Note: the PDK is modified. The flow below ran on IHP SG13G2 with a modified .lib file, in which the cells' delays, pin capacitances and power were randomly rescaled. The results are therefore not those of the original IHP SG13G2. The other PDK files (.lef, .gds, wire RC) are unchanged.

## config.mk

```make
export PLATFORM = ihp-sg13g2
export DESIGN_NAME = psum_acc_flat
export DESIGN_NICKNAME = d
export VERILOG_FILES = /design/src/rtl/psum_acc_pkg.sv /design/src/rtl/psum_acc_if.sv /design/src/rtl/psum_acc_satadd.sv /design/src/rtl/psum_acc.sv /design/src/flat_wrapper.sv
export SDC_FILE = /design/constraint.sdc
export NUM_CORES = 1
export LEC_CHECK = 0
export BUFFER_PORTS_ARGS = -buffer_cell sg13g2_buf_2
export CORE_UTILIZATION = 35
export CTS_BUF_LIST = sg13g2_buf_4 sg13g2_buf_8
export DETAILED_ROUTE_END_ITERATION = 10
export LIB_FILES = /design/modified/sg13g2_stdcell_typ_1p20V_25C.lib
export PLACE_DENSITY = 0.52
export SKIP_CTS_REPAIR_TIMING = 1
export SLEW_MARGIN = 10
export SYNTH_ARGS = -nofsm -noshare
export SYNTH_HDL_FRONTEND = slang
export SYNTH_SLANG_ARGS = --single-unit
```

## constraint.sdc

```tcl
create_clock -name i_clk -period 1.9 [get_ports i_clk]
set_input_delay 0.095 -clock i_clk [delete_from_list [all_inputs] [get_ports i_clk]]
set_output_delay 0.095 -clock i_clk [all_outputs]
set_load 0.005 [all_outputs]
```

## src/rtl/psum_acc_pkg.sv

```systemverilog
// rtl/psum_acc_pkg.sv - shared defaults and FSM state type for the partial-sum accumulator
package psum_acc_pkg;

  localparam int DEF_ASUMDWD  = 16;
  localparam int DEF_PSUMDWD  = 24;
  localparam int DEF_ACCLENWD = 8;

  typedef enum logic [1:0] {
    IDLE = 2'd0,
    ACC  = 2'd1,
    OUT  = 2'd2
  } state_e;

endpackage

```

## src/rtl/psum_acc_if.sv

```systemverilog
// rtl/psum_acc_if.sv - MAC-sum input and partial-sum output handshake bundle
interface psum_acc_if
  import psum_acc_pkg::*;
#(
  parameter int ASUMDWD  = DEF_ASUMDWD,
  parameter int PSUMDWD  = DEF_PSUMDWD,
  parameter int ACCLENWD = DEF_ACCLENWD
);

  logic                i_sum_valid;
  logic                o_sum_ready;
  logic [ASUMDWD-1:0]  i_sum;
  logic [ACCLENWD-1:0] i_acc_len;
  logic                i_clr;
  logic                o_psum_valid;
  logic                i_psum_ready;
  logic [PSUMDWD-1:0]  o_psum;
  logic                o_sat;

  modport master (
    output i_sum_valid, i_sum, i_acc_len, i_clr, i_psum_ready,
    input  o_sum_ready, o_psum_valid, o_psum, o_sat
  );

  modport slave (
    input  i_sum_valid, i_sum, i_acc_len, i_clr, i_psum_ready,
    output o_sum_ready, o_psum_valid, o_psum, o_sat
  );

endinterface

```

## src/rtl/psum_acc_satadd.sv

```systemverilog
// rtl/psum_acc_satadd.sv - signed adder clamping to the representable range with overflow flag
module psum_acc_satadd #(
  parameter int W = 24
) (
  input  logic signed [W-1:0] a,
  input  logic signed [W-1:0] b,
  output logic signed [W-1:0] y,
  output logic                ovf
);

  logic signed [W:0] full;

  // One guard bit exposes overflow; clip toward the sign of the true result
  always_comb begin
    full = {a[W-1], a} + {b[W-1], b};
    ovf  = full[W] ^ full[W-1];
    if (!ovf) begin
      y = full[W-1:0];
    end else if (full[W]) begin
      y = {1'b1, {(W-1){1'b0}}};
    end else begin
      y = {1'b0, {(W-1){1'b1}}};
    end
  end

endmodule

```

## src/rtl/psum_acc.sv

```systemverilog
// rtl/psum_acc.sv - accumulates a run of MAC sums into one saturated partial sum
module psum_acc
  import psum_acc_pkg::*;
#(
  parameter int ASUMDWD  = DEF_ASUMDWD,
  parameter int PSUMDWD  = DEF_PSUMDWD,
  parameter int ACCLENWD = DEF_ACCLENWD
) (
  input logic        i_clk,
  input logic        i_rst,
  psum_acc_if.slave  bus
);

  state_e                     state_q, state_d;
  logic signed [PSUMDWD-1:0]  acc_q, acc_d;
  logic [ACCLENWD-1:0]        cnt_q, cnt_d;
  logic [ACCLENWD-1:0]        len_q, len_d;
  logic                       sat_q, sat_d;

  logic signed [ASUMDWD-1:0]  sum_s;
  logic signed [PSUMDWD-1:0]  sum_ext;
  logic signed [PSUMDWD-1:0]  add_y;
  logic                       add_ovf;
  logic [ACCLENWD-1:0]        first_len;
  logic [ACCLENWD-1:0]        cnt_inc;
  logic                       sum_ready;
  logic                       psum_valid;
  logic                       beat;
  logic                       xfer;
  logic                       load;

  assign sum_s     = bus.i_sum;
  assign sum_ext   = PSUMDWD'(sum_s);
  assign first_len = (bus.i_acc_len == '0) ? ACCLENWD'(1) : bus.i_acc_len;
  assign cnt_inc   = cnt_q + ACCLENWD'(1);

  // A held output blocks new beats unless the consumer drains it this same cycle
  assign sum_ready  = !i_rst && !bus.i_clr && ((state_q != OUT) || bus.i_psum_ready);
  assign psum_valid = !i_rst && !bus.i_clr && (state_q == OUT);
  assign beat       = bus.i_sum_valid && sum_ready;
  assign xfer       = psum_valid && bus.i_psum_ready;
  assign load       = beat && ((state_q == IDLE) || ((state_q == OUT) && xfer));

  assign bus.o_sum_ready  = sum_ready;
  assign bus.o_psum_valid = psum_valid;
  assign bus.o_psum       = i_rst ? '0 : acc_q;
  assign bus.o_sat        = !i_rst && sat_q && (state_q == OUT);

  psum_acc_satadd #(.W(PSUMDWD)) u_satadd (
    .a   (acc_q),
    .b   (sum_ext),
    .y   (add_y),
    .ovf (add_ovf)
  );

  // Next-state and datapath update; a first beat always restarts acc/cnt/len/sat
  always_comb begin
    state_d = state_q;
    acc_d   = acc_q;
    cnt_d   = cnt_q;
    len_d   = len_q;
    sat_d   = sat_q;
    if (bus.i_clr) begin
      state_d = IDLE;
      acc_d   = '0;
      cnt_d   = '0;
      sat_d   = 1'b0;
    end else if (load) begin
      acc_d   = sum_ext;
      cnt_d   = ACCLENWD'(1);
      len_d   = first_len;
      sat_d   = 1'b0;
      state_d = (first_len == ACCLENWD'(1)) ? OUT : ACC;
    end else begin
      case (state_q)
        ACC: begin
          if (beat) begin
            acc_d = add_y;
            sat_d = sat_q | add_ovf;
            cnt_d = cnt_inc;
            if (cnt_inc == len_q) begin
              state_d = OUT;
            end
          end
        end
        OUT: begin
          if (xfer) begin
            state_d = IDLE;
          end
        end
        IDLE: begin
          state_d = IDLE;
        end
        default: begin
          state_d = IDLE;
        end
      endcase
    end
  end

  // State register; reset outranks clear and any beat
  always_ff @(posedge i_clk) begin
    if (i_rst) begin
      state_q <= IDLE;
      acc_q   <= '0;
      cnt_q   <= '0;
      len_q   <= ACCLENWD'(1);
      sat_q   <= 1'b0;
    end else begin
      state_q <= state_d;
      acc_q   <= acc_d;
      cnt_q   <= cnt_d;
      len_q   <= len_d;
      sat_q   <= sat_d;
    end
  end

endmodule

```

## src/flat_wrapper.sv

```systemverilog
// flat-port wrapper written by rule: the top's interface ports become plain ports
module psum_acc_flat import psum_acc_pkg::*;
#(
  parameter int ASUMDWD  = DEF_ASUMDWD,
  parameter int PSUMDWD  = DEF_PSUMDWD,
  parameter int ACCLENWD = DEF_ACCLENWD
)
  (i_clk, i_rst, bus_i_sum_valid, bus_i_sum, bus_i_acc_len, bus_i_clr, bus_i_psum_ready, bus_o_sum_ready, bus_o_psum_valid, bus_o_psum, bus_o_sat);
  psum_acc_if #(.ASUMDWD(ASUMDWD), .PSUMDWD(PSUMDWD), .ACCLENWD(ACCLENWD)) bus_i ();
  input logic i_clk;
  input logic i_rst;
  input wire logic [$bits(bus_i.i_sum_valid)-1:0] bus_i_sum_valid;
  input wire logic [$bits(bus_i.i_sum)-1:0] bus_i_sum;
  input wire logic [$bits(bus_i.i_acc_len)-1:0] bus_i_acc_len;
  input wire logic [$bits(bus_i.i_clr)-1:0] bus_i_clr;
  input wire logic [$bits(bus_i.i_psum_ready)-1:0] bus_i_psum_ready;
  output wire logic [$bits(bus_i.o_sum_ready)-1:0] bus_o_sum_ready;
  output wire logic [$bits(bus_i.o_psum_valid)-1:0] bus_o_psum_valid;
  output wire logic [$bits(bus_i.o_psum)-1:0] bus_o_psum;
  output wire logic [$bits(bus_i.o_sat)-1:0] bus_o_sat;
  assign bus_i.i_sum_valid = bus_i_sum_valid;
  assign bus_i.i_sum = bus_i_sum;
  assign bus_i.i_acc_len = bus_i_acc_len;
  assign bus_i.i_clr = bus_i_clr;
  assign bus_i.i_psum_ready = bus_i_psum_ready;
  assign bus_o_sum_ready = bus_i.o_sum_ready;
  assign bus_o_psum_valid = bus_i.o_psum_valid;
  assign bus_o_psum = bus_i.o_psum;
  assign bus_o_sat = bus_i.o_sat;
  psum_acc #(.ASUMDWD(ASUMDWD), .PSUMDWD(PSUMDWD), .ACCLENWD(ACCLENWD)) u_core (.i_clk(i_clk), .i_rst(i_rst), .bus(bus_i));
endmodule
```

## ihp-sg13g2_excerpts/config.mk

```make
# From ihp-sg13g2/config.mk (excerpt)
# The design's config.mk overrides what is set with ?=.
export DONT_USE_CELLS += \
sg13g2_lgcp_1 \
sg13g2_sighold \
sg13g2_slgcp_1 \
sg13g2_dfrbp_2
export MIN_ROUTING_LAYER    ?= Metal2
export MAX_ROUTING_LAYER    ?= Metal5
```

## ihp-sg13g2_excerpts/tech.lef

```lef
# From ihp-sg13g2/lef/sg13g2_tech.lef (excerpt)
LAYER Metal1
  TYPE ROUTING ;
  DIRECTION HORIZONTAL ;
  PITCH 0.42 ;
  WIDTH 0.16 ;
END Metal1
LAYER Metal2
  TYPE ROUTING ;
  DIRECTION VERTICAL ;
  PITCH 0.48 ;
  WIDTH 0.20 ;
END Metal2
LAYER Metal3
  TYPE ROUTING ;
  DIRECTION HORIZONTAL ;
  PITCH 0.42 ;
  WIDTH 0.20 ;
END Metal3
LAYER Metal4
  TYPE ROUTING ;
  DIRECTION VERTICAL ;
  PITCH 0.48 ;
  WIDTH 0.20 ;
END Metal4
LAYER Metal5
  TYPE ROUTING ;
  DIRECTION HORIZONTAL ;
  PITCH 0.42 ;
  WIDTH 0.20 ;
END Metal5
# From ihp-sg13g2/lef/sg13g2_stdcell.lef (excerpt)
SITE CoreSite
  CLASS CORE ;
  SIZE 0.48 BY 3.78 ;
END CoreSite
```

## ihp-sg13g2_excerpts/setRC.tcl

```tcl
# From ihp-sg13g2/setRC.tcl (excerpt)
# Resistance in kohm and capacitance in pF, per um of wire. Final timing uses extracted values instead.
set_layer_rc -layer Metal2 -resistance 2.53519E-03 -capacitance 1.69121E-04
set_layer_rc -layer Metal3 -resistance 1.54329E-03 -capacitance 1.82832E-04
set_layer_rc -layer Metal4 -resistance 6.31424E-04 -capacitance 1.66454E-04
set_layer_rc -layer Metal5 -resistance 6.84051E-04 -capacitance 8.57431E-05
set_wire_rc -signal -resistance 2.07259E-03 -capacitance 1.73072E-04
set_wire_rc -clock -resistance 2.48603E-03 -capacitance 1.44812E-04
```

## ihp-sg13g2_excerpts/modified/cells.lib

```liberty
/* Modified .lib (not the original IHP SG13G2 values) */
/* An excerpt, not the whole library; the values are the modified ones that the flow read. Cells:
   for some kinds of gate, the type with the most instances after synthesis of run 1. Some cells of
   the worst setup path after layout of run 1 are included. Some of that path's arcs have their
   delay table, with only the index points near the path's slews and loads. Where several tables fit
   an arc's edges, the slowest sets its delay; tables that set no delay on this path are left out.
   The other tables are samples, cut to their first index points. Other cells, attributes and tables
   are omitted. */
/* /design/modified/sg13g2_stdcell_typ_1p20V_25C.lib (modified) */
library (sg13g2_stdcell_typ_1p20V_25C) {
  delay_model : table_lookup;
  capacitive_load_unit (1,pf);
  leakage_power_unit : "1pW";
  time_unit : "1ns";
  voltage_unit : "1V";
  input_threshold_pct_fall : 50;
  input_threshold_pct_rise : 50;
  nom_voltage : 1.2;
  output_threshold_pct_fall : 50;
  output_threshold_pct_rise : 50;
  slew_lower_threshold_pct_fall : 20;
  slew_lower_threshold_pct_rise : 20;
  slew_upper_threshold_pct_fall : 80;
  slew_upper_threshold_pct_rise : 80;
  power_lut_template (POWER_7x7ds1) {
    variable_1 : input_transition_time;
    variable_2 : total_output_net_capacitance;
  }
  lu_table_template (TIMING_DELAY_7x7ds1) {
    variable_1 : input_net_transition;
    variable_2 : total_output_net_capacitance;
  }
  power_lut_template (passive_POWER_7x1ds1) {
    variable_1 : input_transition_time;
  }
  cell (sg13g2_a21oi_1) {
    area : 9.072;
    cell_leakage_power : 68.6862;
    pin (Y) {
      direction : "output";
      function : "!((A1*A2)+B1)";
      max_capacitance : 0.3;
      internal_power () {
        related_pin : "B1";
        rise_power (POWER_7x7ds1) {
          index_1 ("0.0186, 0.0966");
          index_2 ("0.001, 0.0234");
          values ( \
            "0.00341741, 0.00409925", \
            "0.00332683, 0.00372002" \
          );
        }
      }
    }
    pin (A1) {
      direction : "input";
      capacitance : 0.00322489;
    }
    pin (A2) {
      direction : "input";
      capacitance : 0.00326295;
    }
    pin (B1) {
      direction : "input";
      capacitance : 0.00307977;
    }
  }
  cell (sg13g2_a22oi_1) {
    area : 10.8486;
    pin (Y) {
      direction : "output";
      function : "!((A1*A2)+(B1*B2))";
      max_capacitance : 0.3;
      timing () {
        related_pin : "B2";
        timing_sense : negative_unate;
        timing_type : combinational;
        when : "(A1 * !A2)";
        cell_fall (TIMING_DELAY_7x7ds1) {
          index_1 ("0.0966, 0.174, 0.3294");
          index_2 ("0.001, 0.0234");
          values ( \
            "0.0598503, 0.170419", \
            "0.0741788, 0.206527", \
            "0.0935818, 0.263053" \
          );
        }
      }
    }
    pin (A1) {
      direction : "input";
      capacitance : 0.00332086;
    }
    pin (A2) {
      direction : "input";
      capacitance : 0.00331239;
    }
    pin (B1) {
      direction : "input";
      capacitance : 0.00325052;
    }
    pin (B2) {
      direction : "input";
      capacitance : 0.00322647;
    }
  }
  cell (sg13g2_and2_1) {
    area : 9.072;
    cell_leakage_power : 127.977;
    pin (X) {
      direction : "output";
      function : "(A*B)";
      max_capacitance : 0.3;
    }
    pin (A) {
      direction : "input";
      capacitance : 0.00226288;
    }
    pin (B) {
      direction : "input";
      capacitance : 0.00225715;
    }
  }
  cell (sg13g2_and3_1) {
    area : 12.7008;
    pin (X) {
      direction : "output";
      function : "(A*B*C)";
      max_capacitance : 0.3;
      timing () {
        related_pin : "B";
        timing_sense : positive_unate;
        timing_type : combinational;
        cell_rise (TIMING_DELAY_7x7ds1) {
          index_1 ("0.0966, 0.174");
          index_2 ("0.001, 0.0234, 0.039");
          values ( \
            "0.129781, 0.205969, 0.250111", \
            "0.152556, 0.230409, 0.27465" \
          );
        }
      }
    }
    pin (A) {
      direction : "input";
      capacitance : 0.00225679;
    }
    pin (B) {
      direction : "input";
      capacitance : 0.00223782;
    }
    pin (C) {
      direction : "input";
      capacitance : 0.00224501;
    }
  }
  cell (sg13g2_buf_1) {
    area : 7.2576;
    cell_leakage_power : 75.0156;
    pin (X) {
      direction : "output";
      function : "A";
      max_capacitance : 0.3;
    }
    pin (A) {
      direction : "input";
      capacitance : 0.00199178;
    }
  }
  cell (sg13g2_buf_2) {
    area : 9.072;
    pin (X) {
      direction : "output";
      function : "A";
      max_capacitance : 0.6;
      timing () {
        related_pin : "A";
        timing_sense : positive_unate;
        timing_type : combinational;
        cell_rise (TIMING_DELAY_7x7ds1) {
          index_1 ("0.0966, 0.174");
          index_2 ("0.001, 0.0468");
          values ( \
            "0.0701313, 0.123542", \
            "0.0882998, 0.142822" \
          );
        }
      }
    }
    pin (A) {
      direction : "input";
      capacitance : 0.00230495;
    }
  }
  cell (sg13g2_dfrbpq_1) {
    area : 48.9888;
    cell_leakage_power : 469.675;
    pin (Q) {
      direction : "output";
      function : "IQ";
      max_capacitance : 0.3;
      timing () {
        related_pin : "CLK";
        timing_sense : non_unate;
        timing_type : rising_edge;
        cell_rise (TIMING_DELAY_7x7ds1) {
          index_1 ("0.0186, 0.0966, 0.174");
          index_2 ("0.001, 0.0234");
          values ( \
            "0.112545, 0.15952", \
            "0.139596, 0.186985", \
            "0.158077, 0.20538" \
          );
        }
      }
    }
    pin (CLK) {
      direction : "input";
      capacitance : 0.00285277;
      internal_power () {
        rise_power (passive_POWER_7x1ds1) {
          index_1 ("0.0186, 0.0966, 0.174");
          values ( \
            "0.0117096, 0.0113001, 0.0113281" \
          );
        }
      }
    }
    pin (D) {
      direction : "input";
      capacitance : 0.00146221;
    }
    pin (RESET_B) {
      direction : "input";
      capacitance : 0.00523926;
    }
    ff (IQ,IQN) {
      clear : "RESET_B'";
      clocked_on : "CLK";
      next_state : "D";
    }
  }
  cell (sg13g2_inv_1) {
    area : 5.4432;
    cell_leakage_power : 45.3623;
    pin (Y) {
      direction : "output";
      function : "!(A)";
      max_capacitance : 0.3;
      timing () {
        related_pin : "A";
        timing_sense : negative_unate;
        timing_type : combinational;
        cell_rise (TIMING_DELAY_7x7ds1) {
          index_1 ("0.0186, 0.0966, 0.174");
          index_2 ("0.001, 0.0234, 0.039");
          values ( \
            "0.0230325, 0.0950845, 0.143513", \
            "0.0446134, 0.142664, 0.193023", \
            "0.0553944, 0.180354, 0.236585" \
          );
        }
      }
    }
    pin (A) {
      direction : "input";
      capacitance : 0.00286745;
    }
  }
  cell (sg13g2_mux2_2) {
    area : 19.9584;
    cell_leakage_power : 374.243;
    pin (X) {
      direction : "output";
      function : "(!S*A0)+(S*A1)";
      max_capacitance : 0.6;
      timing () {
        related_pin : "A0";
        timing_sense : positive_unate;
        timing_type : combinational;
        cell_rise (TIMING_DELAY_7x7ds1) {
          index_1 ("0.0186, 0.0966, 0.174");
          index_2 ("0.001, 0.0468");
          values ( \
            "0.0648082, 0.120789", \
            "0.0919361, 0.148239", \
            "0.111644, 0.169129" \
          );
        }
      }
    }
    pin (A0) {
      direction : "input";
      capacitance : 0.00232855;
    }
    pin (A1) {
      direction : "input";
      capacitance : 0.00241523;
    }
    pin (S) {
      direction : "input";
      capacitance : 0.00423543;
    }
  }
  cell (sg13g2_nand2_1) {
    area : 7.2576;
    cell_leakage_power : 78.8082;
    pin (Y) {
      direction : "output";
      function : "!(A*B)";
      max_capacitance : 0.3;
      timing () {
        related_pin : "A";
        timing_sense : negative_unate;
        timing_type : combinational;
        cell_rise (TIMING_DELAY_7x7ds1) {
          index_1 ("0.0186, 0.0966");
          index_2 ("0.001, 0.0234, 0.039");
          values ( \
            "0.020219, 0.0773057, 0.115785", \
            "0.038898, 0.115267, 0.155119" \
          );
        }
      }
    }
    pin (A) {
      direction : "input";
      capacitance : 0.00245304;
    }
    pin (B) {
      direction : "input";
      capacitance : 0.0025314;
    }
  }
  cell (sg13g2_nor2_1) {
    area : 7.2576;
    cell_leakage_power : 57.2172;
    pin (Y) {
      direction : "output";
      function : "!(A+B)";
      max_capacitance : 0.3;
      timing () {
        related_pin : "A";
        timing_sense : negative_unate;
        timing_type : combinational;
        cell_rise (TIMING_DELAY_7x7ds1) {
          index_1 ("0.0186, 0.0966");
          index_2 ("0.001, 0.0234");
          values ( \
            "0.0327194, 0.134875", \
            "0.0511763, 0.159151" \
          );
        }
      }
    }
    pin (A) {
      direction : "input";
      capacitance : 0.00215888;
    }
    pin (B) {
      direction : "input";
      capacitance : 0.00207253;
    }
  }
  cell (sg13g2_o21ai_1) {
    area : 9.072;
    cell_leakage_power : 132.972;
    pin (Y) {
      direction : "output";
      function : "!((A1+A2)*B1)";
      max_capacitance : 0.3;
      timing () {
        related_pin : "A1";
        timing_sense : negative_unate;
        timing_type : combinational;
        cell_rise (TIMING_DELAY_7x7ds1) {
          index_1 ("0.0186, 0.0966, 0.174");
          index_2 ("0.001, 0.0234");
          values ( \
            "0.0935781, 0.313078", \
            "0.133488, 0.358445", \
            "0.159438, 0.397271" \
          );
        }
      }
      timing () {
        related_pin : "A2";
        timing_sense : negative_unate;
        timing_type : combinational;
        cell_rise (TIMING_DELAY_7x7ds1) {
          index_1 ("0.0186, 0.0966, 0.174");
          index_2 ("0.001, 0.0234");
          values ( \
            "0.0818773, 0.30291", \
            "0.123056, 0.352789", \
            "0.151959, 0.401513" \
          );
        }
      }
      internal_power () {
        related_pin : "B1";
        rise_power (POWER_7x7ds1) {
          index_1 ("0.0186, 0.0966, 0.174");
          index_2 ("0.001, 0.0234, 0.039");
          values ( \
            "0.00155353, 0.00202463, 0.00201764", \
            "0.00141284, 0.00180812, 0.00184387", \
            "0.00154886, 0.00167542, 0.0018005" \
          );
        }
      }
    }
    pin (A1) {
      direction : "input";
      capacitance : 0.00300068;
    }
    pin (A2) {
      direction : "input";
      capacitance : 0.00297313;
    }
    pin (B1) {
      direction : "input";
      capacitance : 0.00285657;
    }
  }
  cell (sg13g2_or2_1) {
    area : 9.072;
    cell_leakage_power : 73.5328;
    pin (X) {
      direction : "output";
      function : "(A+B)";
      max_capacitance : 0.3;
    }
    pin (A) {
      direction : "input";
      capacitance : 0.0021725;
    }
    pin (B) {
      direction : "input";
      capacitance : 0.00202147;
    }
  }
  cell (sg13g2_or4_1) {
    area : 14.5152;
    pin (X) {
      direction : "output";
      function : "(A+B+C+D)";
      max_capacitance : 0.3;
      timing () {
        related_pin : "B";
        timing_sense : positive_unate;
        timing_type : combinational;
        cell_fall (TIMING_DELAY_7x7ds1) {
          index_1 ("0.0966, 0.174");
          index_2 ("0.001, 0.0234, 0.039");
          values ( \
            "0.245264, 0.34803, 0.396904", \
            "0.268635, 0.372121, 0.421272" \
          );
        }
      }
    }
    pin (A) {
      direction : "input";
      capacitance : 0.00227731;
    }
    pin (B) {
      direction : "input";
      capacitance : 0.00219749;
    }
    pin (C) {
      direction : "input";
      capacitance : 0.00216866;
    }
    pin (D) {
      direction : "input";
      capacitance : 0.00209642;
    }
  }
  cell (sg13g2_tiehi) {
    area : 7.2576;
    cell_leakage_power : 58.0661;
    pin (L_HI) {
      direction : "output";
      function : "1";
    }
  }
  cell (sg13g2_xnor2_1) {
    area : 14.5152;
    cell_leakage_power : 159.709;
    pin (Y) {
      direction : "output";
      function : "!(A^B)";
      max_capacitance : 0.3;
      timing () {
        related_pin : "A";
        timing_sense : non_unate;
        timing_type : combinational;
        cell_rise (TIMING_DELAY_7x7ds1) {
          index_1 ("0.0186, 0.0966, 0.174");
          index_2 ("0.001, 0.0234, 0.039");
          values ( \
            "0.0473246, 0.162181, 0.240422", \
            "0.0712859, 0.190167, 0.268725", \
            "0.0861711, 0.214339, 0.293575" \
          );
        }
      }
    }
    pin (A) {
      direction : "input";
      capacitance : 0.0047223;
    }
    pin (B) {
      direction : "input";
      capacitance : 0.00427418;
    }
  }
}
```

(results with the modified .lib)
# Cells and area after synthesis of run 1, for the excerpt's cell types

Cells by type:

| cell type        | number | area (um2) |
|---|---|---|
| nor2_1           | 56     | 406.4 |
| o21ai_1          | 51     | 462.7 |
| nand2_1          | 50     | 362.9 |
| a21oi_1          | 49     | 444.5 |
| dfrbpq_1         | 43     | 2106.5 |
| buf_1            | 40     | 290.3 |
| xnor2_1          | 24     | 348.4 |
| inv_1            | 23     | 125.2 |
| a22oi_1          | 19     | 206.1 |
| and2_1           | 14     | 127.0 |
| or2_1            | 8      | 72.6 |
| buf_2            | 4      | 36.3 |
| mux2_2           | 3      | 59.9 |
| or4_1            | 2      | 29.0 |
| and3_1           | 2      | 25.4 |
| tiehi            | 1      | 7.3 |
| other types (23) | 180    | 2177.3 |
| total            | 569    | 7287.7 |

# Worst setup path after layout of run 1, arc by arc

Extracted parasitics: loads include the wires, and delays are computed at the effective capacitance, not at the whole load.

Kind: register -> register
Launch clock arrival: 0.1232 ns

Arcs:

| cell type | arc      | edges        | input wire delay (ns) | input slew (ns) | output load (pF) | arc delay (ns) |
|---|---|---|---|---|---|---|
| dfrbpq_1  | CLK -> Q | rise -> rise | 0.0000                | 0.0221          | 0.0232           | 0.1602 |
| a22oi_1   | A1 -> Y  | rise -> fall | 0.0001                | 0.0722          | 0.0078           | 0.0971 |
| o21ai_1   | A1 -> Y  | fall -> rise | 0.0001                | 0.0753          | 0.0046           | 0.1586 |
| buf_2     | A -> X   | rise -> rise | 0.0000                | 0.1173          | 0.0138           | 0.0899 |
| a221oi_1  | A1 -> Y  | rise -> fall | 0.0003                | 0.0315          | 0.0148           | 0.1194 |
| or4_1     | B -> X   | fall -> fall | 0.0002                | 0.1293          | 0.0184           | 0.3348 |
| o21ai_1   | A2 -> Y  | fall -> rise | 0.0003                | 0.1109          | 0.0117           | 0.2395 |
| a22oi_1   | B2 -> Y  | rise -> fall | 0.0002                | 0.2138          | 0.0089           | 0.1289 |
| o21ai_1   | A2 -> Y  | fall -> rise | 0.0002                | 0.1076          | 0.0044           | 0.1622 |
| and3_1    | B -> X   | rise -> rise | 0.0000                | 0.1257          | 0.0051           | 0.1525 |
| a22oi_1   | A2 -> Y  | rise -> fall | 0.0000                | 0.0438          | 0.0049           | 0.0749 |

Arrival: 1.8428 ns
Data required time: 1.9263 ns
Path slack: 0.0835 ns

(results with the modified .lib)
==> results summary, run 1 <==
The run finished with clean final reports. The layer flagged by global routing as most heavily used is Metal2. The number of warnings printed during yosys synthesis came out at 1.

The area share of the largest cell type after synthesis is 28.9%. The number of global-route vias before repair came to 4174. The cell area after placement is 7760 um^2.

The post-route cell area is 8050 um^2. The worst setup slack after placement came out at 62.6 ps. The number of antenna diodes in the final layout is 0. The detailed router finished its first iteration with around 180 violations. The net count reported at finish is around 700. The cell family contributing the most delay on the critical path is compound AO/OA/AOI/OAI gates. Together, buffers and inverters on the worst path number 1.

The worst max-slew margin expressed relative to the limit is 89.4%. The worst setup path is captured at a flip-flop. The routed via count is 4060. The critical path crosses 10 cells after its start point. The total area inside the core boundary comes to 20100 um^2. The beginning of the worst register-to-register path is u_core.acc_q[1]$_SDFFE_PP0P_. For the worst setup path, the data required time is 1930 ps. The routed length on Metal2 is 8.90 mm. The number of placed instances with taps included is 650. The die is 179 um tall.

The level count of the clock H-tree came out at 3. The quantity of I/O buffers inserted on ports is 55. The depth of the worst register-to-register path came out at 10. Max-cap violations in this run came to 0. The fmax is 551 MHz. Clock latency on the worst-skew pair, taken at its later pin, is 130 ps. The number of pins with negative max-slew slack in the final report came out at 0. The number of sinks driven by the clock tree is 43. The Metal2 routing resource usage after global routing came out at 17.6%. For the pin with the worst max-slew slack, the measured transition is 265 ps. The startpoint identified for the worst hold timing path is bus_i_acc_len[7]. Tracing the worst setup path back leads to its startpoint at u_core.acc_q[1]$_SDFFE_PP0P_. The mean routed wirelength per cell is 25.6 um.

Traced cell by cell, the critical path runs through a22oi_1, o21ai_1, buf_2, a221oi_1, or4_1, o21ai_1, a22oi_1, o21ai_1, and3_1, a22oi_1. The final global-route overflow total is 0. The maximum number of pins on one net before global-route repair is 9. The slowest stage of the critical path is the sg13g2_or4_1 cell. Setup slack on the critical path of the routed design comes to between 80 and 90 ps. Sequential elements use between 20% and 30% of the synthesized area. The area of the die came out at 32200 um^2. The number of inserted filler cells in the final layout came out at 1338.

The largest fanout on the critical path came out at 6. The first global-routing pass estimated 27.1 mm of wire. Counting flops and latches in the post-synthesis netlist gives 43.

The class of the most critical hold timing path is in2reg. The global routing usage on Metal3 is 12.0%. The signal arrival time at the worst endpoint came out at between 1500 and 2000 ps. Compared with the post-synthesis result, the final layout area differs by 10.4%.

The longest clock path from root to sink contains 2 buffers. Detailed placement ended at an HPWL of between 10 and 15 mm. The initial antenna violation count is 0. The overall global routing resource usage is under 10%. The maximum cell stage delay along the critical path is about 330 ps. The weighted congestion reported at the end of routability-driven placement is approximately 0.48.

In the detailed route, the total length drawn on Metal4 is 354 um. The number of clock buffers added by TritonCTS is 9. TritonCTS built the clock tree.

STA classifies the critical path startpoint as a flip-flop. The dominant cell type by area after synthesis is sg13g2_dfrbpq_1. The core utilization of the finished layout is 39.9%. The count of unresolved DRC violations after routing is 0. In the post-synthesis netlist, the biggest area contributors are sg13g2_dfrbpq_1 29%, sg13g2_o21ai_1 6.3%, sg13g2_a21oi_1 6.1%. The final-report hold violation count came out at 0. The tree is rooted in a sg13g2_buf_8. The class of the most critical setup path is reg2reg. After detailed routing, the total wire length is 17.1 mm.

Global routing consumed, on the Metal4 layer, 0% of the routing resources. Setup violations remaining at the end of the flow were counted as 0. The starting density of the core is between 30% and 40%. The number of max-fanout violations in the final report is 0. Of the cells placed in the final design, the portion with a size suffix greater than 1 is 12.6%. Synthesis produced 569 cells. The summed instance area of the synthesized netlist is 7290 um^2. Setup repair after global routing could not meet its margin everywhere.

The final critical-path required period came out at 1820 ps. From left edge to right edge, the die measures roughly 180 um. In this run the remaining antenna-violating nets after routing total 0. The count of pins on the block boundary came out at 56. The clock transition time at the flip-flop clock pins of the worst setup and hold paths came out at 20 ps. The number of unique standard cell types used by synthesis came out at 39. The library cells used most frequently in the layout, excluding fill and tap cells, are 61 x sg13g2_buf_2, 56 x sg13g2_nor2_1, 51 x sg13g2_o21ai_1, 50 x sg13g2_nand2_1, 49 x sg13g2_a21oi_1.

The finished layout holds 669 standard cells, fillers aside. The setup skew after layout came out at 4.74 ps. The areal power density over the cells came out at 297 nW/um^2. The pre-antenna-repair detailed-routing pass consisted of 4 iterations.

The leakage power is 758 nW. The floorplan row count is 37. The length of routed Metal3 wiring came out at 7.84 mm. The worst hold path passes through 3 cells. The share of the clock period used by the worst path after layout is 95.6%.

IR analysis of the VDD net gives a maximum drop of between 0.003 and 0.004 V. The library cell used most frequently in the layout, excluding fill and tap cells, is sg13g2_buf_2. The overall power is 2.39 mW. The tap cell instance count came out at 0.

The synthesized area divided by synthesized cell count is 12.8 um^2. The average via count per standard cell is 6.07.
-- logic make-up (layout without fill, tap and decap cells) --
group	after synthesis	after routing	share of synthesized area, %
compound gates	145	145	20.2
flops	43	43	28.9
xor+xnor	42	42	8.37
simple gates	250	250	30.4
mux	5	5	1.32
buf+inv	83	141	10.7
other cells	1	43	0.0996
-- metal layers --
| layer | part of all wire (%) | vias to the layer above |
|---|---|---|
| Metal5 | 0 | - |
| Metal4 | 2.1 | 0 |
| Metal3 | 46 | 90 |
| Metal2 | 52 | 1841 |
| Metal1 | - | 2129 |
-- cells in the mapped netlist (all sizes together) --
library cell  count
or4               3
tiehi             1
nand3b            5
buf              60
or3               2
nand2b           15
a21oi            50
and4              4
nor2             57
a22oi            19
inv              23
xor2             18
dfrbpq           43
nor3             16
nor2b            24
and3              2
nand4             6
and2             14
nand2            53
nand3            33
a21o              9
a221oi           16
or2               8
o21ai            51
nor4              8
mux2              5
xnor2            24
-- state kept, by name, summed over array words and instances (netlist names) --
| register | cells |
|---|---|
| u_core.cnt_q | 8 |
| u_core.len_q | 8 |
| u_core.state_q | 2 |
| u_core.acc_q | 24 |
| u_core.sat_q | 1 |
-- per-stage QoR --
| step | hold WS, ps | TNS (ps) |
|---|---|---|
| after CTS | 114 | 0 |
| final | 123 | 0 |
| after global placement | 230 | 0 |
| after floorplan | 185 | 0 |
| after global routing | 110 | -47.3 |
| after detailed placement | 232 | 0 |
-- worst min-delay path, cell delays in order --
cell	delay [ps]
sg13g2_buf_2	50
sg13g2_nand2_1	30
sg13g2_a21oi_1	50
-- final cells by class --
type                            instances  area, um^2  area share [%]
Tie cell                               43         312            3.88
Multi-Input combinational cell        442        4400            54.6
Inverter                               23         125            1.56
Timing Repair Buffer                  104         865            10.8
Sequential cell                        43        2110            26.2
Clock inverter                          5        27.2           0.338
Clock buffer                            9         212            2.64
-- power by group --
group / switching [mW] / total, mW / internal, mW
sequential: 0.0159 / 1.34 / 1.33
clock: 0.270 / 0.749 / 0.478
combinational: 0.156 / 0.296 / 0.140
-- path summary, 6_finish.rpt --
check / end / slack (ps)
max: u_core.acc_q[22]$_SDFFE_PP0P_ / 80
min: u_core.len_q[7]$_SDFFE_PP0P_ / 120
max reg2reg: u_core.acc_q[22]$_SDFFE_PP0P_ / 80
min reg2reg: u_core.len_q[7]$_SDFFE_PP0P_ / 240
(Power assumes the default switching activity.)
==> run 2, diff against run 1 <==
--- a/config.mk
+++ b/config.mk
@@ -11,6 +11,7 @@
 export DETAILED_ROUTE_END_ITERATION = 10
 export LIB_FILES = /design/modified/sg13g2_stdcell_typ_1p20V_25C.lib
 export PLACE_DENSITY = 0.52
+export REMOVE_ABC_BUFFERS = 1
 export SKIP_CTS_REPAIR_TIMING = 1
 export SLEW_MARGIN = 10
 export SYNTH_ARGS = -nofsm -noshare
(results with the modified .lib)
==> run 2 against run 1 <==
Critical path depth grew 4. Die area did not move. Sequential power barely moved. Clock skew about the same. Register-to-register slack gained 50 ps. Largest cell class unchanged. Fmax is 2.7% higher. Worst setup slack better by 48 ps.
==> results summary, run 2 (synthesis gave the netlist of run 1 again) <==
The number of antenna-violating nets in the routed design is 0 (unchanged). The overall global routing resource usage came to 7.15% (was 7.27%). The final critical-path required period came out at 1770 ps (was 1820 ps). The antenna diode count was 0 (unchanged). Largest registers: u_core.acc_q x24, u_core.cnt_q x8, u_core.len_q x8 (unchanged). Status: complete, no violations (unchanged). The startpoint of the most critical hold path is bus_i_acc_len[7] (unchanged). The element type at the critical path end is a flip-flop (unchanged). The portion of total power attributed to the clock network came out at 31.1% (was 31.4%). The initial antenna violation count came to 0 (unchanged).

The number of max-fanout violations in the final report came out at 0 (unchanged). The combinational power share came out at 12.5% (was 12.4%). The worst setup path startpoint is u_core.acc_q[1]$_SDFFE_PP0P_ (unchanged). The quantity of I/O buffers inserted on ports is 55 (unchanged). The routed via count is 4063 (was 4060). The count of unresolved DRC violations after routing came to 0 (unchanged). The area of the die came out at 32200 um^2 (unchanged). The final count of negative-setup-slack endpoints came out at 0 (unchanged). The area of the core region is 20100 um^2 (unchanged). The TritonCTS buffer count is 9 (unchanged). The startpoint class of the critical path is a flip-flop (unchanged). The chip width came out at 179 um (unchanged). The required arrival time at the worst endpoint came out at 1930 ps (about the same). The design internal power came out at 1.95 mW (was 1.94 mW). The maximum number of pins on one net before global-route repair came to 9 (unchanged). The areal power density over the cells came out at 295 nW/um^2 (was 297 nW/um^2). The overall die height was 179 um (unchanged). The most flop-heavy register is u_core.acc_q (unchanged).

The starting density of the core was 36.2% (unchanged). The beginning of the worst register-to-register path is u_core.acc_q[1]$_SDFFE_PP0P_ (unchanged). The max-capacitance violation count came out at 0 (unchanged). The class of the most critical hold timing path is in2reg (unchanged). The cell area after placement came out at 7780 um^2 (was 7760 um^2). The routed length on Metal2 was 8.89 mm (was 8.90 mm). The number of flip-flops in the largest register came to 24 (unchanged). The net count reported at finish is 698 (was 695). The post-route cell area is 8070 um^2 (was 8050 um^2). The level count of the clock H-tree is 3 (unchanged).

The largest fanout on the critical path came to 8 (was 6). The total length of routed Metal4 wires is 500 um (was 354 um). The fmax came out at 566 MHz (was 551 MHz). The class of the most critical setup path is reg2reg (unchanged). The worst setup slack after placement is 59.3 ps (was 62.6 ps). The half-perimeter wire length of the detailed placement result came out at 13.5 mm (about the same). The count of pins on the block boundary is 56 (unchanged). The worst hold slack across all endpoints came out at 118 ps (was 123 ps). The number of pins with negative max-slew slack in the final report came out at 0 (unchanged).

The commonest non-fill, non-tap cell in the layout is sg13g2_buf_2 (unchanged). The length of routed Metal3 wiring is 7.56 mm (was 7.84 mm). The worst max-slew margin expressed relative to the limit came out at 75.6% (was 89.4%). The routed wire length came out at 16.9 mm (was 17.1 mm). The post-synthesis to final-layout area growth came out at 10.8% (was 10.4%).

The average via count per standard cell is 6.05 (was 6.07). The clock transition time at the flip-flop clock pins of the worst setup and hold paths is 20 ps (about the same). The signal arrival time at the worst endpoint came to 1800 ps (was 1840 ps).

The CTS tree is built (unchanged). The clock root buffer is sg13g2_buf_8 (unchanged). The share of the clock period used by the worst path after layout came to 93.1% (was 95.6%). The clock network latency to the later pin of the worst-skew pair was 120 ps (was 130 ps). Unrepaired setup endpoints after global routing: false (was true).

The weighted congestion reported at the end of routability-driven placement came out at 0.484 (was 0.480). The first-pass iteration count of the detailed router came out at 4 (unchanged). The mean routed wirelength per cell is 25.2 um (was 25.6 um). Leading cell types in the layout, fill and taps excluded: 61 x sg13g2_buf_2, 56 x sg13g2_nor2_1, 51 x sg13g2_o21ai_1, 50 x sg13g2_nand2_1, 48 x sg13g2_a21oi_1 (was 61 x sg13g2_buf_2, 56 x sg13g2_nor2_1, 51 x sg13g2_o21ai_1, 50 x sg13g2_nand2_1, 49 x sg13g2_a21oi_1).

The setup skew after layout came out at 4.44 ps (was 4.74 ps). The switching power total came out at 0.431 mW (was 0.442 mW). The leakage power is 749 nW (was 758 nW).

The tap cell instance count came to 0 (unchanged). The final global-route overflow total is 0 (unchanged). The wire length of the first global-routing pass is 26.5 mm (was 27.1 mm). The switching power as a share of total power came out at 18.1% (was 18.5%). The number of global-route vias before repair is 4172 (was 4174). The floorplan row count was 37 (unchanged). The layout cell share with drive strength beyond 1 came out at 12.8% (was 12.6%).

The number of sinks driven by the clock tree came out at 43 (unchanged). The final-report hold violation count was 0 (unchanged). The proportion of power drawn by flip-flops and latches is 56.4% (was 56.2%).

The actual transition at the worst max-transition pin is 612 ps (was 265 ps). The largest voltage drop on the vdd net is 0.0133 V (was 0.00306 V). The DRC violation total after the first TritonRoute iteration is 232 (was 181). The maximum buffer depth of the clock tree is 2 (unchanged). The slack of the critical path is 132 ps (was 83.5 ps). The overall power is 2.38 mW (was 2.39 mW).
run 2: cell count changes in the layout (fill, tap and decap cells not counted), sizes merged:
cell  previous run  this run
buf            113       116
run 2: cell type report:
class / count / area (um^2)
timing repair buffer: 107 / 887
sequential: 43 / 2110
clock inverter: 5 / 27.2
inverter: 23 / 125
fill: 1368 / 12100
multi-input combinational: 442 / 4400
tie: 43 / 312
clock buffer: 9 / 212
run 2: per-stage QoR:
stage                     utilization (%)  cells  setup TNS (ps)
after floorplan                         -    551           -2850
after global routing                 40.1    672               0
after global placement               38.6    653               0
after detailed placement             38.6    653               0
final                                40.1    672               0
after CTS                            39.8    667               0
run 2: worst max-delay path, stage by stage (launching register included):
cell and delay [ps]:
sg13g2_dfrbpq_2 140, sg13g2_a22oi_1 100, sg13g2_o21ai_1 110, sg13g2_buf_2 70, sg13g2_a221oi_1 160, sg13g2_buf_2 90, sg13g2_nor4_2 40, sg13g2_a22oi_1 100
sg13g2_buf_2 110, sg13g2_o21ai_1 90, sg13g2_buf_1 120, sg13g2_buf_1 90, sg13g2_or4_2 280, sg13g2_a21o_1 130, sg13g2_nand3_1 40
run 2: layer usage:
layer   global-route usage (%)  vias to the layer above  share of wire (%)
Metal5                       0                        -                  0
Metal4                       0                        0                3.0
Metal3                    11.5                       84                 45
Metal2                    17.7                     1839                 52
Metal1                       -                     2140                  -
run 2: path summary, 6_finish.rpt:
path | slack, ps | endpoint | cells past startpoint
worst max-delay path | 130 | u_core.acc_q[18]$_SDFFE_PP0P_ | 14
worst max register to register | 130 | u_core.acc_q[18]$_SDFFE_PP0P_ | 14
worst min-delay path | 120 | u_core.len_q[7]$_SDFFE_PP0P_ | 3
worst min register to register | 240 | u_core.cnt_q[7]$_SDFFE_PP0P_ | 2
run 2: power groups by stage:
stage | combinational, mW | clock, mW | sequential [mW]
finish | 0.298 | 0.739 | 1.34
global route | 0.333 | 0.792 | 1.34
CTS | 0.295 | 0.752 | 1.34
detailed placement | 0.294 | 0 | 1.35
global placement | 0.293 | 0 | 1.35
floorplan | 0.181 | 0 | 1.35
==> run 3, diff against run 2 <==
--- a/config.mk
+++ b/config.mk
@@ -5,6 +5,7 @@
 export SDC_FILE = /design/constraint.sdc
 export NUM_CORES = 1
 export LEC_CHECK = 0
+export ABC_AREA = 1
 export BUFFER_PORTS_ARGS = -buffer_cell sg13g2_buf_2
 export CORE_UTILIZATION = 35
 export CTS_BUF_LIST = sg13g2_buf_4 sg13g2_buf_8
(results with the modified .lib)
==> run 3 against run 2 <==
Clock skew is 0.54 ps lower. Sequential share of layout area shrank 0.44 points. Synthesized area down 1.3%. Combinational power rose by 13%. Clock power up 1%. Routed wire length down 18%. Hold slack got worse by 12 ps. Critical path type unchanged. Highest routed layer unchanged.
==> results summary, run 3 <==
The setup skew after layout is 3.90 ps (was 4.44 ps). The number of max-fanout violations in the final report is 0 (unchanged). The layout cell share with drive strength beyond 1 came out at 23.0% (was 12.8%).

The floorplan row count is 37 (unchanged). The level count of the clock H-tree is 3 (unchanged). The antenna diode count is 0 (unchanged).

The element type at the critical path end is a flip-flop (unchanged). The overall global routing resource usage came out at 6.36% (was 7.15%). The areal power density over the cells was 295 nW/um^2 (about the same). Leading cell types in the layout, fill and taps excluded: 158 x sg13g2_nor2_1, 74 x sg13g2_inv_1, 65 x sg13g2_nor2b_2, 58 x sg13g2_buf_2 (was 61 x sg13g2_buf_2, 56 x sg13g2_nor2_1, 51 x sg13g2_o21ai_1, 50 x sg13g2_nand2_1, 48 x sg13g2_a21oi_1). The final-report hold violation count is 0 (unchanged).

The area share of the largest cell type after synthesis came out at 29.3% (was 28.9%). The TritonCTS buffer count is 9 (unchanged). The depth of the worst register-to-register path is 30 (was 14).

The share of the clock period used by the worst path after layout was 84.8% (was 93.1%). The number of antenna-violating nets in the routed design came out at 0 (unchanged). The number of stages on the worst hold path is 3 (unchanged).

The synthesized area divided by synthesized cell count came out at 11.9 um^2 (was 12.8 um^2). The largest voltage drop on the vdd net is 0.00393 V (was 0.0133 V). The final critical-path required period came out at 1610 ps (was 1770 ps). The tap cell instance count came to 0 (unchanged). The DRC violation total after the first TritonRoute iteration came out at 178 (was 232). The class of the most critical hold timing path is in2reg (unchanged).

The summed instance area of the synthesized netlist was 7200 um^2 (was 7290 um^2). The starting density of the core is 36.0% (was 36.2%). The post-synthesis to final-layout area growth is 14.0% (was 10.8%). The final global-route overflow total was 0 (unchanged). Cell types with the highest counts after synthesis: 158 x sg13g2_nor2_1, 69 x sg13g2_inv_1, 65 x sg13g2_nor2b_2 (was 56 x sg13g2_nor2_1, 51 x sg13g2_o21ai_1, 50 x sg13g2_nand2_1). The fmax came out at 620 MHz (was 566 MHz). The routed via count is 3651 (was 4063). The area of the die came out at 31800 um^2 (was 32200 um^2). The worst max-slew margin expressed relative to the limit came to 88.9% (was 75.6%). Status: complete, no violations (unchanged).

The post-route cell area came out at 8210 um^2 (was 8070 um^2). The maximum buffer depth of the clock tree was 2 (unchanged). The number of placed instances with taps included came out at 707 (was 653). The class of the most critical setup path is reg2reg (unchanged). The cell area after placement came out at 7970 um^2 (was 7780 um^2). The most instantiated library cell after synthesis is sg13g2_nor2_1 (unchanged). The predominant post-synthesis flop cell is sg13g2_dfrbpq_1 (unchanged).

The number of pins with negative max-slew slack in the final report came to 0 (unchanged). The actual transition at the worst max-transition pin is 278 ps (was 612 ps). The clock network latency to the later pin of the worst-skew pair came out at 130 ps (was 120 ps). The reg-to-reg critical path endpoint is u_core.acc_q[22]$_SDFFE_PP0P_ (was u_core.acc_q[18]$_SDFFE_PP0P_). The mean routed wirelength per cell is 19.4 um (was 25.2 um).

The number of unique standard cell types used by synthesis is 26 (was 39). The number of non-filler instances in the completed layout is 721 (was 672). The worst setup path startpoint is u_core.acc_q[1]$_SDFFE_PP0P_ (unchanged).

The CTS tree is built (unchanged). The register-to-register path setup slack came out at 290 ps (was 130 ps). The area of the core region is 20000 um^2 (was 20100 um^2). The beginning of the worst register-to-register path is u_core.acc_q[1]$_SDFFE_PP0P_ (unchanged).

The net count reported at finish is 747 (was 698). The overall die height is 178 um (was 179 um). The maximum cell stage delay along the critical path is 150 ps (was 280 ps).

The dominant cell type by area after synthesis is sg13g2_dfrbpq_1 (unchanged). The most common cell type on the critical path is sg13g2_nor2b_2 (was sg13g2_buf_2). The final count of negative-setup-slack endpoints came out at 0 (unchanged). The maximum number of pins on one net before global-route repair is 9 (unchanged). The number of warnings printed during yosys synthesis came to 1 (unchanged). The routed wire length came out at 14.0 mm (was 16.9 mm). The initial antenna violation count came to 0 (unchanged). The number of global-route vias before repair came to 3953 (was 4172). The average via count per standard cell was 5.06 (was 6.05).

The startpoint class of the critical path is a flip-flop (unchanged). The required arrival time at the worst endpoint was 1940 ps (was 1930 ps). The largest fanout on the critical path was 7 (was 8).

The number of sinks driven by the clock tree came out at 43 (unchanged). The leakage power came out at 729 nW (was 749 nW). The count of pins on the block boundary came out at 56 (unchanged). Unrepaired setup endpoints after global routing: false (unchanged). The quantity of I/O buffers inserted on ports came out at 55 (unchanged). The max-capacitance violation count came out at 0 (unchanged). The clock root buffer is sg13g2_buf_8 (unchanged). The slowest cell on the critical path was sg13g2_dfrbpq_1 (was sg13g2_or4_2). The startpoint of the most critical hold path is bus_i_acc_len[2] (was bus_i_acc_len[7]). The wire length of the first global-routing pass is 23.4 mm (was 26.5 mm). The half-perimeter wire length of the detailed placement result is 11.6 mm (was 13.5 mm). The sequential area share after synthesis is 29.3% (was 28.9%). The first-pass iteration count of the detailed router came out at 4 (unchanged). The synthesized netlist cell count came out at 604 (was 569).

The endpoint with the worst hold slack is u_core.len_q[2]$_SDFFE_PP0P_ (was u_core.len_q[7]$_SDFFE_PP0P_). The commonest non-fill, non-tap cell in the layout is sg13g2_nor2_1 (was sg13g2_buf_2). The clock transition time at the flip-flop clock pins of the worst setup and hold paths is 20 ps (about the same).

The signal arrival time at the worst endpoint came to 1650 ps (was 1800 ps). The number of flip-flops in the largest register was 24 (unchanged). Largest registers: u_core.acc_q x24, u_core.cnt_q x8, u_core.len_q x8 (unchanged).

The chip width is 178 um (was 179 um). The flop and latch count out of synthesis is 43 (unchanged). The most flop-heavy register is u_core.acc_q (unchanged). The weighted congestion reported at the end of routability-driven placement came out at 0.481 (was 0.484). Synth area leaders: sg13g2_dfrbpq_1 29%, sg13g2_nor2_1 16%, sg13g2_nor2b_2 11% (was sg13g2_dfrbpq_1 29%, sg13g2_o21ai_1 6.3%, sg13g2_a21oi_1 6.1%). The count of unresolved DRC violations after routing is 0 (unchanged).
-- run 3: cell types whose count changed in the layout (fill, tap and decap cells not counted), moves of 18 or more --
| cell | previous run | this run |
|---|---|---|
| sg13g2_a22oi_1 | 19 | 1 |
| sg13g2_buf_1 | 46 | 28 |
| sg13g2_inv_1 | 28 | 74 |
| sg13g2_nand3_1 | 33 | 2 |
| sg13g2_nor2_1 | 56 | 158 |
| sg13g2_nor2_2 | 1 | 23 |
| sg13g2_nor2b_2 | 0 | 65 |
| sg13g2_o21ai_1 | 51 | 10 |
-- run 3: power by group --
part           internal (mW)  switching, mW
logic                  0.196          0.140
clock network          0.478          0.272
registers               1.32        0.00879
total                   2.00          0.421
-- run 3: critical path, delay by kind of cell, from the launching register on --
| kind | cells | cell delay (ps) |
|---|---|---|
| buffers and inverters | 2 | 180 |
| DFF | 1 | 150 |
| and+or+nand+nor | 28 | 1230 |
-- run 3: worst max-delay path by stage --
| stage | endpoint | slack [ps] | depth (start not counted) |
|---|---|---|---|
| after floorplan | u_core.acc_q[23]$_SDFFE_PP0P_ | -140 | 10 |
| after global placement | u_core.sat_q$_SDFFE_PP0P_ | 340 | 30 |
| after detailed placement | u_core.acc_q[16]$_SDFFE_PP0P_ | 290 | 31 |
| after CTS | u_core.acc_q[5]$_SDFFE_PP0P_ | 280 | 29 |
| after global routing | u_core.acc_q[19]$_SDFFE_PP0P_ | 90 | 30 |
| final | u_core.acc_q[22]$_SDFFE_PP0P_ | 290 | 30 |
-- run 3: metal layers --
metal	global-route usage, %	wire [um]	vias to the layer above	share of wire [%]
Metal1	-	-	2063	-
Metal2	15.4	7600	1540	54
Metal3	10.5	6140	48	44
Metal4	0	224	0	1.6
Metal5	0	0	-	0
-- run 3: kinds of logic after synthesis --
logic type / synth area share (%)
compound gates: 6.91
xor+xnor: 8.07
buf+inv: 9.33
flops: 29.3
other cells: 0.101
simple gates: 46.3
-- run 3: layout make-up --
class | instances | area, um^2
Timing Repair Buffer | 86 | 729
Tie cell | 43 | 312
Multi-Input combinational cell | 463 | 4410
Fill cell | 1363 | 11800
Inverter | 72 | 408
Sequential cell | 43 | 2110
Clock inverter | 5 | 27.2
Clock buffer | 9 | 212
-- run 3: metrics by stage --
stage,utilization (%),hold WS (ps),setup TNS (ps),setup slack [ps],power [mW]
3_3_place_gp,39.8,205,0,336,1.68
5_1_grt,41.0,96.3,0,88.1,2.52
4_1_cts,41.0,91.5,0,279,2.45
6_report,41.0,106,0,288,2.42
2_1_floorplan,-,138,-991,-144,1.58
3_5_place_dp,39.8,204,0,289,1.68
